**src/rtl/rtlinf_pkg.sv**
```systemverilog
// Shared definitions for the lane MAC: default widths and the controller state encoding.
package rtlinf_pkg;

    localparam int DEF_GROUP_SIZE             = 4;
    localparam int DEF_DATA_WIDTH             = 8;
    localparam int DEF_ACC_WIDTH              = 32;
    localparam int DEF_LOG_MAX_ITERS          = 16;
    localparam int DEF_LOG_MAX_READS_PER_ITER = 16;

    typedef enum logic [1:0] {
        ST_IDLE   = 2'd0,
        ST_WAIT_W = 2'd1,
        ST_ACC    = 2'd2,
        ST_FLUSH  = 2'd3
    } lane_state_t;

endpackage

```
**src/rtl/mac_element.sv**
```systemverilog
// One signed multiply feeding one accumulator register.
// Define LANE_MAC_SATURATE_EN to clamp each addition instead of wrapping.
module mac_element
    import rtlinf_pkg::*;
#(
    parameter int DATA_WIDTH = DEF_DATA_WIDTH,
    parameter int ACC_WIDTH  = DEF_ACC_WIDTH
) (
    input  logic                  clk,
    input  logic                  rst,
    input  logic                  clear,
    input  logic                  load,
    input  logic                  add,
    input  logic [DATA_WIDTH-1:0] act,
    input  logic [DATA_WIDTH-1:0] weight,
    output logic [ACC_WIDTH-1:0]  acc
);

    localparam int PW = 2 * DATA_WIDTH;

    logic signed [PW-1:0]        prod;
    logic signed [ACC_WIDTH-1:0] prod_ext;
    logic signed [ACC_WIDTH-1:0] acc_s;
    logic signed [ACC_WIDTH-1:0] sum;
    logic        [ACC_WIDTH-1:0] acc_q;

    assign prod     = PW'($signed(act)) * PW'($signed(weight));
    assign prod_ext = ACC_WIDTH'(prod);
    assign acc_s    = $signed(acc_q);

`ifdef LANE_MAC_SATURATE_EN
    logic signed [ACC_WIDTH:0] wide;

    assign wide = (ACC_WIDTH + 1)'(acc_s) + (ACC_WIDTH + 1)'(prod_ext);

    // The two top bits of the widened sum disagree exactly when the addition overflowed.
    always_comb begin
        sum = $signed(wide[ACC_WIDTH-1:0]);
        if (wide[ACC_WIDTH] != wide[ACC_WIDTH-1]) begin
            if (wide[ACC_WIDTH]) begin
                sum = $signed({1'b1, {(ACC_WIDTH - 1){1'b0}}});
            end else begin
                sum = $signed({1'b0, {(ACC_WIDTH - 1){1'b1}}});
            end
        end
    end
`else
    assign sum = acc_s + prod_ext;
`endif

    always_ff @(posedge clk) begin
        if (rst || clear) begin
            acc_q <= '0;
        end else if (load) begin
            acc_q <= prod_ext;
        end else if (add) begin
            acc_q <= sum;
        end
    end

    assign acc = acc_q;

endmodule

```
**src/rtl/lane_mac.sv**
```systemverilog
// Lane MAC controller: iteration/read counters, handshakes and error flag around GROUP_SIZE mac_elements.
// Optional build macro LANE_MAC_SATURATE_EN selects saturating accumulation in the elements.
module lane_mac
    import rtlinf_pkg::*;
#(
    parameter int GROUP_SIZE             = DEF_GROUP_SIZE,
    parameter int DATA_WIDTH             = DEF_DATA_WIDTH,
    parameter int ACC_WIDTH              = DEF_ACC_WIDTH,
    parameter int LOG_MAX_ITERS          = DEF_LOG_MAX_ITERS,
    parameter int LOG_MAX_READS_PER_ITER = DEF_LOG_MAX_READS_PER_ITER
) (
    input  logic                              clk,
    input  logic                              rst,
    input  logic                              configure,
    input  logic [LOG_MAX_ITERS-1:0]          num_iters,
    input  logic [LOG_MAX_READS_PER_ITER-1:0] num_reads_per_iter,
    input  logic [GROUP_SIZE*DATA_WIDTH-1:0]  act_data_in,
    input  logic                              act_valid_in,
    output logic                              act_avail_out,
    input  logic [DATA_WIDTH-1:0]             weight_in,
    input  logic                              weight_valid_in,
    output logic                              weight_avail_out,
    output logic [GROUP_SIZE*ACC_WIDTH-1:0]   data_out,
    output logic                              valid_out,
    input  logic                              avail_in,
    output logic                              busy_out,
    output logic                              err_out
);

    localparam logic [LOG_MAX_ITERS-1:0]          ONE_I = LOG_MAX_ITERS'(1);
    localparam logic [LOG_MAX_READS_PER_ITER-1:0] ONE_R = LOG_MAX_READS_PER_ITER'(1);

    lane_state_t                       state;
    lane_state_t                       state_nxt;
    logic [LOG_MAX_ITERS-1:0]          iters_left;
    logic [LOG_MAX_READS_PER_ITER-1:0] reads_cfg;
    logic [LOG_MAX_READS_PER_ITER-1:0] read_cnt;
    logic [DATA_WIDTH-1:0]             w_q;
    logic [DATA_WIDTH-1:0]             w_sel;
    logic                              err;

    logic cfg_ok;
    logic accept_first;
    logic accept_more;
    logic accept;
    logic last_read;
    logic last_iter;
    logic handoff;
    logic proto_err;

    // Handshake: a transfer moves on a clock edge where the producer's valid and this block's
    // avail are both high; valid raised while avail is low is a protocol error and is dropped.
    // The result side mirrors this: valid_out is only raised while avail_in is high.
    assign cfg_ok = configure && (num_iters != '0) && (num_reads_per_iter != '0);

    assign act_avail_out    = ((state == ST_WAIT_W) || (state == ST_ACC)) && !configure;
    assign weight_avail_out = (state == ST_WAIT_W) && !configure;

    assign accept_first = (state == ST_WAIT_W) && !configure && act_valid_in && weight_valid_in;
    assign accept_more  = (state == ST_ACC) && !configure && act_valid_in && !weight_valid_in;
    assign accept       = accept_first || accept_more;

    assign last_read = (read_cnt == (reads_cfg - ONE_R));
    assign last_iter = (iters_left == ONE_I);

    assign handoff   = (state == ST_FLUSH) && avail_in && !configure;
    assign valid_out = handoff;

    assign proto_err = !configure && (
                           ((state == ST_WAIT_W) && act_valid_in && !weight_valid_in) ||
                           ((state == ST_ACC) && weight_valid_in) ||
                           (act_valid_in && !act_avail_out) ||
                           (weight_valid_in && !weight_avail_out));

    // The first read of an iteration multiplies by the incoming weight, later reads by the latched one.
    assign w_sel = accept_first ? weight_in : w_q;

    always_comb begin
        state_nxt = state;
        if (configure) begin
            state_nxt = cfg_ok ? ST_WAIT_W : ST_IDLE;
        end else begin
            case (state)
                ST_WAIT_W: begin
                    if (accept_first) begin
                        state_nxt = last_read ? ST_FLUSH : ST_ACC;
                    end
                end
                ST_ACC: begin
                    if (accept_more && last_read) begin
                        state_nxt = ST_FLUSH;
                    end
                end
                ST_FLUSH: begin
                    if (handoff) begin
                        state_nxt = last_iter ? ST_IDLE : ST_WAIT_W;
                    end
                end
                default: begin
                    state_nxt = state;
                end
            endcase
        end
    end

    always_ff @(posedge clk) begin
        if (rst) begin
            state      <= ST_IDLE;
            iters_left <= '0;
            reads_cfg  <= '0;
            read_cnt   <= '0;
            w_q        <= '0;
            err        <= 1'b0;
        end else begin
            state <= state_nxt;
            if (configure) begin
                err      <= !cfg_ok;
                read_cnt <= '0;
                if (cfg_ok) begin
                    iters_left <= num_iters;
                    reads_cfg  <= num_reads_per_iter;
                end
            end else begin
                if (proto_err) begin
                    err <= 1'b1;
                end
                if (accept_first) begin
                    w_q <= weight_in;
                end
                if (accept) begin
                    read_cnt <= last_read ? '0 : read_cnt + ONE_R;
                end
                if (handoff) begin
                    iters_left <= iters_left - ONE_I;
                end
            end
        end
    end

    for (genvar g = 0; g < GROUP_SIZE; g++) begin : g_lane
        mac_element #(
            .DATA_WIDTH (DATA_WIDTH),
            .ACC_WIDTH  (ACC_WIDTH)
        ) u_mac (
            .clk    (clk),
            .rst    (rst),
            .clear  (configure),
            .load   (accept_first),
            .add    (accept_more),
            .act    (act_data_in[g*DATA_WIDTH +: DATA_WIDTH]),
            .weight (w_sel),
            .acc    (data_out[g*ACC_WIDTH +: ACC_WIDTH])
        );
    end

    assign busy_out = (state != ST_IDLE);
    assign err_out  = err;

endmodule

```
**config.mk**
```make
export PLATFORM = asap7
export DESIGN_NAME = lane_mac
export DESIGN_NICKNAME = d
export VERILOG_FILES = /design/src/rtl/rtlinf_pkg.sv /design/src/rtl/mac_element.sv /design/src/rtl/lane_mac.sv
export SDC_FILE = /design/constraint.sdc
export NUM_CORES = 1
export LEC_CHECK = 0
export ABC_CLOCK_PERIOD_IN_PS = 1130
export BUFFER_PORTS_ARGS = -buffer_cell BUFx3_ASAP7_75t_R
export CAP_MARGIN = 20
export CORE_MARGIN = 1
export CORE_UTILIZATION = 35
export CORNER = TC
export CTS_BUF_LIST = BUFx4_ASAP7_75t_R BUFx8_ASAP7_75t_R BUFx16f_ASAP7_75t_R
export CTS_CLUSTER_SIZE = 25
export DETAILED_ROUTE_END_ITERATION = 12
export MAX_ROUTING_LAYER = M5
export SETUP_SLACK_MARGIN = 50.0
export SLEW_MARGIN = 20
export SYNTH_ARGS = -nofsm -noshare
export SYNTH_HDL_FRONTEND = slang
export SYNTH_HIERARCHICAL = 1
export SYNTH_MINIMUM_KEEP_SIZE = 0
export SYNTH_SLANG_ARGS = --single-unit
```
**constraint.sdc**
```tcl
# times in ps, capacitances in fF
create_clock -name clk -period 1130 [get_ports clk]
set_clock_uncertainty 20 [all_clocks]
set_input_delay 56.5 -clock clk [delete_from_list [all_inputs] [get_ports clk]]
set_output_delay 56.5 -clock clk [all_outputs]
set_load 1 [all_outputs]
```
==> flow_summary_export.csv, run 1 <==
group,metric,value,unit
setup_path,worst_r2r_endpoint,"g_lane[2].u_mac/acc[29]$_SDFFE_PP0P_",
place,place_congestion,0.6369,
setup_path,critPathBufInv,10,
setup_path,rr_worst_depth,34,
finish,drive_above_1_share,43.92,%
run,max-cap-violations,0,
yosys,synth_most_common_cell,"INVx1",
yosys,async_reset_ff_share,0,%
yosys,ys.flop_type,"DFFHQNx1",
finish,fillCellCount,6174,
yosys,synth.avg_cell_area,0.1144,um2
sta,tightestPinTransition,227.8,ps
run_status,status,"finished clean",
clocking,path_clk_slew,19,ps
setup_path,cp_max_fo,14,
detailed_routing,wl_m4,833,um
yosys,syn_area,432.7,um2
sta,timing.hold.ws,9.404,ps
finish,stdcell_count,4440,
detailed_routing,drc,0,
yosys,synthTopCellsByCount,"INVx1, AND2x2, NAND2x1",
sta,setup_viol,0,
setup_path,path_depth,34,
sta,rsz0062_at_grt,"yes",
yosys,synth_top_area_share,12.60,%
finish,layout.nets,4378,
floorplan,die-area,1381,um2
clocking,cts_buffers,17,
finish,multiInputGateArea,339.1,um2
sta,fin_crit_sh,94.63,%
global_routing,grt_pass1_vias,30902,
place,placed_cells,4153,
power_and_ir_drop,p_int,426.0,uW
clocking,cts_root_buffer,"BUFx8",
yosys,synth_seq_cells,187,
detailed_routing,drt_wl_total,10230,um
setup_path,cp.required,1178,ps
detailed_routing,wl_per_cell,2.305,um
yosys,ys_seq_area_share,12.60,%
setup_path,crit_path_start,"state[1]$_SDFFE_PP0P_",
floorplan,core,1223,um2
yosys,synth_area_leader_cell,"DFFHQNx1",
global_routing,grt.total_usage,11.31,%
power_and_ir_drop,p_clk_share,33.8,%
sta,drv_slew,0,
hold_path,min_path_cells,4,
setup_path,worstSetupEndpointType,"register",
global_routing,grt_pass1_wl,15880,um
setup_path,critical_path.top_delay_family,"compound AO/OA/AOI/OAI gates",
floorplan,die_h,37.16,um
yosys,ys_types,54,
detailed_routing,drtPass1Iterations,4,
finish,antennaDiodeCount,0,
power_and_ir_drop,p_per_area,1363,nW/um2
setup_path,cp_common_cell,"FAx1",
yosys,yosys_warnings,36,
sta,slew_headroom,28.81,%
setup_path,slowest_stage,"DFFHQNx1",
setup_path,crit_type,"reg2reg",
power_and_ir_drop,power.leakage,0.5477,uW
clocking,cts.sink_count,187,
clocking,ctsHtreeMaxLevel,4,
power_and_ir_drop,combinationalPowerShare,35.1,%
power_and_ir_drop,switching_share,35.27,%
yosys,synthCells,3783,
sta,max_freq,935.2,MHz
detailed_routing,routed-wl-m3,5098,um
setup_path,startpoint_type,"register",
finish,area_delta_synth_final,11.71,%
detailed_routing,drt_iter0_markers,898,
detailed_routing,routedLengthm2,4080,um
floorplan,start_util,35.40,%
global_routing,grt.overflow.total,0,
power_and_ir_drop,vdd_drop_max,1.186,mV
setup_path,slowest_delay,67,ps
clocking,cts_tree,"done",
power_and_ir_drop,pwr-share-seq,31.0,%
hold_path,hold_class,"in2reg",
floorplan,io_pins,211,
hold_path,min_from,"act_data_in[8]",
setup_path,r2r-start,"state[1]$_SDFFE_PP0P_",
detailed_routing,drtAntennaViolNets,0,
place,hpwl,7616,um
hold_path,whs_endpoint,"g_lane[1].u_mac/acc[0]$_SDFFE_PP0P_",
sta,hold_violations,0,
power_and_ir_drop,total_power,658.9,uW
yosys,synth.area.top_cells,"DFFHQNx1, FAx1, AND2x2, XNOR2x2, NAND2x1",
floorplan,rows,129,
finish,regArea,54.53,um2
setup_path,crit_arrival,1117,ps
power_and_ir_drop,switchingPower,232.4,uW
yosys,synth_fp_nets,4057,
sta,layout_min_cycle_time,1069,ps
detailed_routing,viasPerCell,7.693,
clocking,insertion_delay,96,ps
place,portBuffers,210,
global_routing,grt_max_degree,69,
setup_path,reg2reg_setup_slack,61,ps
clocking,clockBufferDepth,2,
floorplan,die_w,37.16,um
detailed_routing,num_vias,34156,
[registers in the layout, indices dropped and copies added (netlist names)]
| signal | flops |
|---|---|
| w_q | 8 |
| read_cnt | 16 |
| state | 2 |
| iters_left | 16 |
| g_lane.u_mac/acc | 128 |
| reads_cfg | 16 |
| err_out | 1 |
[repair_timing]
action,in CTS,in global routing
setup endpoints to repair,67,55
pin swaps,63,139
resized for setup,14,46
hold buffers,71,0
hold endpoints to repair,33,0
setup buffers,90,86
cloned,2,6
[area by class of cell]
| class | instances | share of cell area, % |
|---|---|---|
| clock buffer | 18 | 1.164 |
| clock inverter | 14 | 0.5520 |
| inverter | 471 | 4.313 |
| multi-input combinational | 2867 | 70.15 |
| sequential | 187 | 11.28 |
| tap | 323 | 1.948 |
| timing repair buffer | 560 | 10.59 |
[cells in the final DEF, fill, tap and decap left out, types with 68 or more instances in the layout]
cell	count
OR4x1	71
AND3x1	136
OR2x2	77
OAI21x1	86
BUFx3	440
AO21x1	217
OA21x2	168
AND4x1	96
NAND2x1	230
XOR2x2	68
INVx1	463
OR3x1	125
OA211x2	99
XNOR2x2	199
FAx1	196
BUFx2	74
DFFHQNx1	187
NOR2x1	180
AND2x2	359
[worst register-to-register path, delay by kind of cell (launching register included)]
kind / cells / stage delay, ps
adders and majority gates: 5 / 169
xor gates and xnor gates: 3 / 114
AOI/OAI and AO/OA: 8 / 251
and+or+nand+nor: 8 / 210
DFF: 1 / 67
buffers and inverters: 10 / 219
[power groups by stage]
stage	clock network (uW)	logic (uW)	registers [uW]
global placement	0	213	211
CTS	227	225	205
detailed placement	0	213	211
finish	223	232	204
global route	234	242	204
floorplan	0	190	211
[how the worst max path moves through the flow]
stage	slack (ps)	to
floorplan	-5	g_lane[0].u_mac/acc[16]$_SDFFE_PP0P_
global placement	-40	g_lane[1].u_mac/acc[24]$_SDFFE_PP0P_
detailed placement	-44	g_lane[1].u_mac/acc[24]$_SDFFE_PP0P_
CTS	44	g_lane[1].u_mac/acc[24]$_SDFFE_PP0P_
global route	31	g_lane[2].u_mac/acc[29]$_SDFFE_PP0P_
finish	61	g_lane[2].u_mac/acc[29]$_SDFFE_PP0P_
[per-layer routing]
metal | global-route usage [%] | vias to the layer above | part of all wire [%]
M5 | 1.630 | 0 | 2.1
M2 | 20.28 | 19215 | 40
M4 | 2.468 | 154 | 8.1
M6 | - | 0 | 0
M7 | - | - | 0
M3 | 17.80 | 1578 | 50
M1 | - | 13209 | -
[kinds of logic after synthesis]
| group | count (synthesis) | share of synthesized area, % |
|---|---|---|
| and+or+nand+nor | 1411 | 30.32 |
| buffers and inverters | 731 | 9.508 |
| adders and majority gates | 246 | 10.76 |
| xor gates and xnor gates | 280 | 10.42 |
| AOI/OAI and AO/OA | 928 | 26.39 |
| DFF | 187 | 12.60 |
[metrics by stage]
step	TNS (ps)	area [um2]	setup slack (ps)	utilization (%)
detailed placement	-939.0	450.6	-44.21	36.85
global route	0	483.4	30.78	39.54
floorplan	-15.77	433.5	-4.564	-
global placement	-752.7	450.6	-39.98	36.85
CTS	0	473.2	44.38	38.71
finish	0	483.4	60.67	39.54
Note: power is estimated with default switching activity, not from simulation.
==> inputs of run 2 (changes only) <==
- CORE_UTILIZATION: 35 -> 30
- PLACE_DENSITY: unset -> 0.58
==> run 2 against run 1 <==
Wire length grew 4.5%. Die area grew 16%. Non-clock buffer count grew 46.
==> flow_summary_export.csv, run 2 (synthesis results as in run 1) <==
group,metric,value,unit
floorplan,start_util,30.20,%
hold_path,hold_class,"in2reg",
sta,rsz0062_at_grt,"yes",
detailed_routing,drc,0,
detailed_routing,viasPerCell,7.626,
sta,setup_viol,0,
floorplan,die_h,39.98,um
setup_path,crit_path_start,"state[1]$_SDFFE_PP0P_",
detailed_routing,wl_per_cell,2.370,um
place,portBuffers,210,
setup_path,cp_max_fo,8,
sta,hold_violations,0,
detailed_routing,drt_wl_total,10700,um
sta,tightestPinTransition,214.9,ps
finish,layout_common_cells,"INVx1, BUFx3, AND2x2, NAND2x1, AO21x1",
floorplan,io_pins,211,
clocking,ctsHtreeMaxLevel,4,
setup_path,startpoint_type,"register",
finish,drive_above_1_share,44.78,%
global_routing,grt_pass1_vias,31310,
sta,layout_setup_ws,49.04,ps
power_and_ir_drop,p_int,427.0,uW
floorplan,core,1433,um2
clocking,cts_buffers,17,
setup_path,r2r-start,"state[1]$_SDFFE_PP0P_",
power_and_ir_drop,switching_share,36.29,%
setup_path,crit_arrival,1137,ps
sta,max_freq,925.1,MHz
finish,largest_register_ffs,128,
finish,final_area,490.0,um2
setup_path,cp.required,1186,ps
global_routing,grt_pass1_wl,16420,um
floorplan,die-area,1598,um2
finish,layout.nets,4424,
power_and_ir_drop,combinationalPowerShare,35.3,%
clocking,cts.sink_count,187,
setup_path,slowest_stage,"FAx1",
clocking,insertion_delay,93,ps
global_routing,grt.total_usage,10.18,%
detailed_routing,drt_iter0_markers,827,
clocking,clockBufferDepth,2,
detailed_routing,drtPass1Iterations,4,
sta,timing.hold.ws,12.36,ps
sta,drv_slew,0,
power_and_ir_drop,power.leakage,0.5555,uW
place,hpwl,7944,um
place,pre_cts_slack,-30.22,ps
finish,fillCellCount,6877,
power_and_ir_drop,pwr-share-seq,30.4,%
finish,antennaDiodeCount,0,
sta,slew_headroom,32.83,%
global_routing,grt_max_degree,71,
setup_path,cp_common_cell,"FAx1",
place,dpl-instance-area,452.5,um2
detailed_routing,drtAntennaViolNets,0,
finish,final_common_cell,"INVx1",
floorplan,rows,140,
detailed_routing,num_vias,34425,
setup_path,worstSetupEndpointType,"register",
power_and_ir_drop,p_per_area,1370,nW/um2
sta,fin_crit_sh,95.66,%
global_routing,grt.overflow.total,0,
place,place_congestion,0.6292,
power_and_ir_drop,switchingPower,243.5,uW
run,max-cap-violations,0,
power_and_ir_drop,p_clk_share,34.3,%
finish,area_delta_synth_final,13.23,%
clocking,path_clk_slew,18,ps
floorplan,die_w,39.98,um
clocking,cts_root_buffer,"BUFx8",
hold_path,min_from,"num_reads_per_iter[2]",
clocking,cts_tree,"done",
power_and_ir_drop,vdd_drop_max,1.483,mV
run_status,status,"finished clean",
setup_path,crit_type,"reg2reg",
sta,layout_min_cycle_time,1081,ps
setup_path,slowest_delay,67,ps
run 2: critical path, delay by kind of cell (launching register included):
| family | cells | cell delay [ps] |
|---|---|---|
| and+or+nand+nor | 7 | 206 |
| DFF | 1 | 67 |
| buffers and inverters | 8 | 178 |
| xor gates and xnor gates | 2 | 75 |
| adders and majority gates | 6 | 270 |
| AOI/OAI and AO/OA | 7 | 237 |
run 2: metrics by stage:
step | util, % | total power (uW) | TNS [ps] | instances
floorplan | - | 400.6 | -15.77 | 3783
global placement | 31.58 | 425.9 | -260.1 | 4195
detailed placement | 31.58 | 426.7 | -413.9 | 4195
CTS | 33.32 | 667.0 | 0 | 4399
global route | 34.20 | 693.5 | 0 | 4514
finish | 34.20 | 671.1 | 0 | 4514
run 2: path summary, 6_finish.rpt:
path / cells past startpoint / slack, ps / to
max: 30 / 49 / g_lane[0].u_mac/acc[30]$_SDFFE_PP0P_
min: 4 / 12 / reads_cfg[2]$_SDFFE_PP0P_
max reg2reg: 30 / 49 / g_lane[0].u_mac/acc[30]$_SDFFE_PP0P_
min reg2reg: 2 / 51 / read_cnt[14]$_SDFFE_PP0P_
run 2: cell type report:
type	instances	area, um2	area share [%]
clock buffer	17	5.307	1.083
clock inverter	15	4.272	0.8718
inverter	471	20.82	4.249
multi-input combinational	2867	339.6	69.31
sequential	187	54.53	11.13
tap	351	10.24	2.089
timing repair buffer	606	55.23	11.27
run 2: repair_timing:
action	CTS	global route
endpoints found under the setup margin	65	62
resized for setup	14	51
endpoints found under the hold margin	34	0
setup buffers	76	110
hold buffers	93	0
pin swaps	65	146
gates cloned	3	5
run 2: power by group through the flow:
stage                     clock network [uW]  logic, uW  registers (uW)
after floorplan                            0        190             211
after global placement                     0        214             211
after detailed placement                   0        215             211
after CTS                                235        228             204
after global routing                     241        248             204
final                                    230        237             204
run 2: routing by layer:
layer / vias to the layer above / track usage (%) / routed length [um]
M1: 13303 / - / -
M5: 0 / 1.951 / 341
M7: - / - / 0
M2: 19546 / 18.46 / 4285
M6: 0 / - / 0
M4: 163 / 2.198 / 837
M3: 1413 / 15.52 / 5231
==> inputs of run 3 (changes only) <==
- SYNTH_HIERARCHICAL: 1 -> unset
- SYNTH_MINIMUM_KEEP_SIZE: 0 -> unset
==> run 3 against run 2 <==
Synthesized cell count shrank 10%. The flow now finishes with violations (setup timing). Largest power group unchanged. Cell count shrank 5.9%. Maximum frequency fell by 5.1%. Hold slack improved by 4.1 ps. Utilization is 1.6 points higher. Critical path depth grew 4. Design area fell by 6.7%. Sequential power is essentially flat. Critical path type unchanged. Die area is 10% lower.
==> flow_summary_export.csv, run 3 <==
group,metric,value,unit
place,pre_cts_slack,-56.29,ps
clocking,cts.sink_count,187,
detailed_routing,viasPerCell,7.589,
floorplan,die_w,37.91,um
setup_path,r2r-start,"state[1]$_SDFFE_PP0P_",
sta,max_freq,878.3,MHz
setup_path,cp.required,1181,ps
yosys,async_reset_ff_share,0,%
run_status,violations,"setup timing",
sta,setup_viol,5,
floorplan,die_h,37.91,um
global_routing,grt_pass1_wl,16350,um
detailed_routing,drc,0,
yosys,synth_top_area_share,14.09,%
power_and_ir_drop,vdd_drop_max,1.637,mV
place,portBuffers,210,
run_status,status,"finished with violations",
detailed_routing,drt_wl_total,10860,um
detailed_routing,routed-wl-m3,5183,um
yosys,synthTopCellsByCount,"INVx1, AND2x2, BUFx2",
sta,tightestPinTransition,229.7,ps
setup_path,worstSetupEndpointType,"register",
finish,largest_register_ffs,128,
yosys,synth_area_leader_cell,"DFFHQNx1",
detailed_routing,wl_per_cell,2.558,um
global_routing,grt.total_usage,11.72,%
detailed_routing,num_vias,32221,
setup_path,cp_common_cell,"MAJx2",
sta,layout_min_cycle_time,1139,ps
clocking,path_clk_slew,17,ps
finish,drive_above_1_share,47.18,%
clocking,clockBufferDepth,2,
detailed_routing,drtAntennaViolNets,0,
sta,layout_setup_ws,-8.627,ps
hold_path,min_path_cells,5,
yosys,synth.avg_cell_area,0.1140,um2
yosys,syn_area,386.9,um2
setup_path,slowest_stage,"DFFHQNx2",
detailed_routing,drt_iter0_markers,808,
yosys,ys_seq_area_share,14.09,%
setup_path,crit_arrival,1190,ps
yosys,synth.area.top_cells,"DFFHQNx1, FAx1, XNOR2x2, AND2x2, INVx1",
global_routing,grt.overflow.total,0,
yosys,yosys_warnings,1,
place,place_congestion,0.6517,
sta,slew_headroom,28.21,%
finish,layout_common_cells,"BUFx3, INVx1, AND2x2, AO21x1, XNOR2x2",
hold_path,whs_endpoint,"g_lane[2].u_mac.acc[0]$_SDFFE_PP0P_",
global_routing,grt_pass1_vias,28981,
yosys,ys_types,47,
yosys,synth_fp_nets,3660,
setup_path,worst_r2r_endpoint,"g_lane[3].u_mac.acc[26]$_SDFFE_PP0P_",
yosys,ys.flop_type,"DFFHQNx1",
clocking,cts_tree,"done",
clocking,insertion_delay,91,ps
sta,fin_crit_sh,100.8,%
finish,area_delta_synth_final,18.20,%
floorplan,io_pins,211,
setup_path,slowest_delay,70,ps
yosys,synth_seq_cells,187,
setup_path,rr_worst_depth,34,
place,hpwl,8243,um
floorplan,core,1278,um2
setup_path,startpoint_type,"register",
floorplan,rows,132,
detailed_routing,routedLengthm2,4366,um
power_and_ir_drop,power.leakage,0.5249,uW
floorplan,die-area,1437,um2
hold_path,hold_class,"in2reg",
clocking,cts_buffers,17,
clocking,cts_root_buffer,"BUFx8",
setup_path,crit_type,"reg2reg",
clocking,ctsHtreeMaxLevel,4,
yosys,synthCells,3393,
floorplan,start_util,30.27,%
global_routing,grt_max_degree,82,
finish,antennaDiodeCount,0,
sta,hold_violations,0,
detailed_routing,wl_m4,1072,um
sta,timing.hold.ws,16.42,ps
finish,layout.nets,4169,
detailed_routing,drtPass1Iterations,4,
sta,drv_slew,0,
power_and_ir_drop,p_per_area,1499,nW/um2
setup_path,reg2reg_setup_slack,-9,ps
finish,final_common_cell,"BUFx3",
yosys,synth_most_common_cell,"INVx1",
hold_path,min_from,"act_data_in[16]",
run,max-cap-violations,0,
setup_path,cp_max_fo,7,
sta,rsz0062_at_grt,"yes",
## run 3: changes by cell type after synthesis, moves of 32 or more
cell and change:
OA21x2 -39, NOR2x1 -34, OA31x2 -48, AND4x1 -38, OR2x2 -32, AND2x2 -57, NAND2x1 -37, MAJx2 +96
## run 3: per-stage QoR
step                      cell area, um2  util, %  instances  total power, uW  setup TNS (ps)
after floorplan                    390.0        -       3393            396.5           -1152
after global placement             424.5    33.22       3982            438.5           -1286
after detailed placement           424.5    33.22       3982            439.4           -1734
after CTS                          452.7    35.43       4214            682.8          -76.95
after global routing               457.3    35.78       4246            705.9          -959.4
final                              457.3    35.78       4246            685.4          -27.41
## run 3: final cells by class
class	instances	area (um2)
clock buffers	20	6.051
repair buffers	724	65.84
flip-flops and latches	187	54.56
inverters	455	20.16
well taps	331	9.652
multi-input cells	2517	298.1
clock inverters	12	2.931
fillers	6145	820.6
## run 3: timing repair
| item | 4_1_cts | 5_1_grt |
|---|---|---|
| pin swaps | 144 | 68 |
| gates cloned | 5 | 1 |
| endpoints found under the setup margin | 70 | 69 |
| gates resized for setup | 73 | 38 |
| setup buffers | 80 | 30 |
| endpoints found under the hold margin | 39 | 1 |
| hold buffers | 115 | 1 |
## run 3: how the worst max path moves through the flow
stage / from / endpoint / slack, ps / cells past startpoint
CTS: state[1]$_SDFFE_PP0P_ / g_lane[2].u_mac.acc[26]$_SDFFE_PP0P_ / -10 / 32
finish: state[1]$_SDFFE_PP0P_ / g_lane[3].u_mac.acc[26]$_SDFFE_PP0P_ / -9 / 34
detailed placement: configure / g_lane[2].u_mac.acc[26]$_SDFFE_PP0P_ / -56 / 30
global route: state[1]$_SDFFE_PP0P_ / g_lane[3].u_mac.acc[26]$_SDFFE_PP0P_ / -41 / 35
global placement: configure / g_lane[2].u_mac.acc[26]$_SDFFE_PP0P_ / -50 / 30
floorplan: state[0]$_SDFFE_PP0P_ / g_lane[1].u_mac.acc[26]$_SDFFE_PP0P_ / -73 / 34
## run 3: worst max-delay path: cells and delay by family (launching register included)
family	cells	cell delay, ps
DFF	1	70
xor gates and xnor gates	4	139
AOI/OAI and AO/OA	3	67
and+or+nand+nor	7	231
adders and majority gates	12	403
buffers and inverters	8	173
## run 3: power breakdown
| part | switching (uW) | leakage, uW | total, uW | internal, uW |
|---|---|---|---|---|
| Clock | 105 | 0.0116 | 227 | 122 |
| Sequential | 5.06 | 0.0413 | 206 | 201 |
| Combinational | 130 | 0.472 | 253 | 123 |
## run 3: routing by layer
layer  global-route usage (%)  vias to the layer above  part of all wire (%)
M1                          -                    12115                     -
M2                      21.61                    18178                    40
M3                      17.80                     1745                    48
M4                      2.841                      183                   9.9
M5                      1.586                        0                   2.2
M6                          -                        0                     0
M7                          -                        -                     0
## run 3: logic make-up after synthesis
| logic type | after synthesis | synth area share, % |
|---|---|---|
| AOI/OAI and AO/OA | 746 | 22.77 |
| xor gates and xnor gates | 253 | 10.50 |
| adders and majority gates | 335 | 14.92 |
| buffers and inverters | 693 | 9.791 |
| DFF | 187 | 14.09 |
| and+or+nand+nor | 1179 | 27.93 |
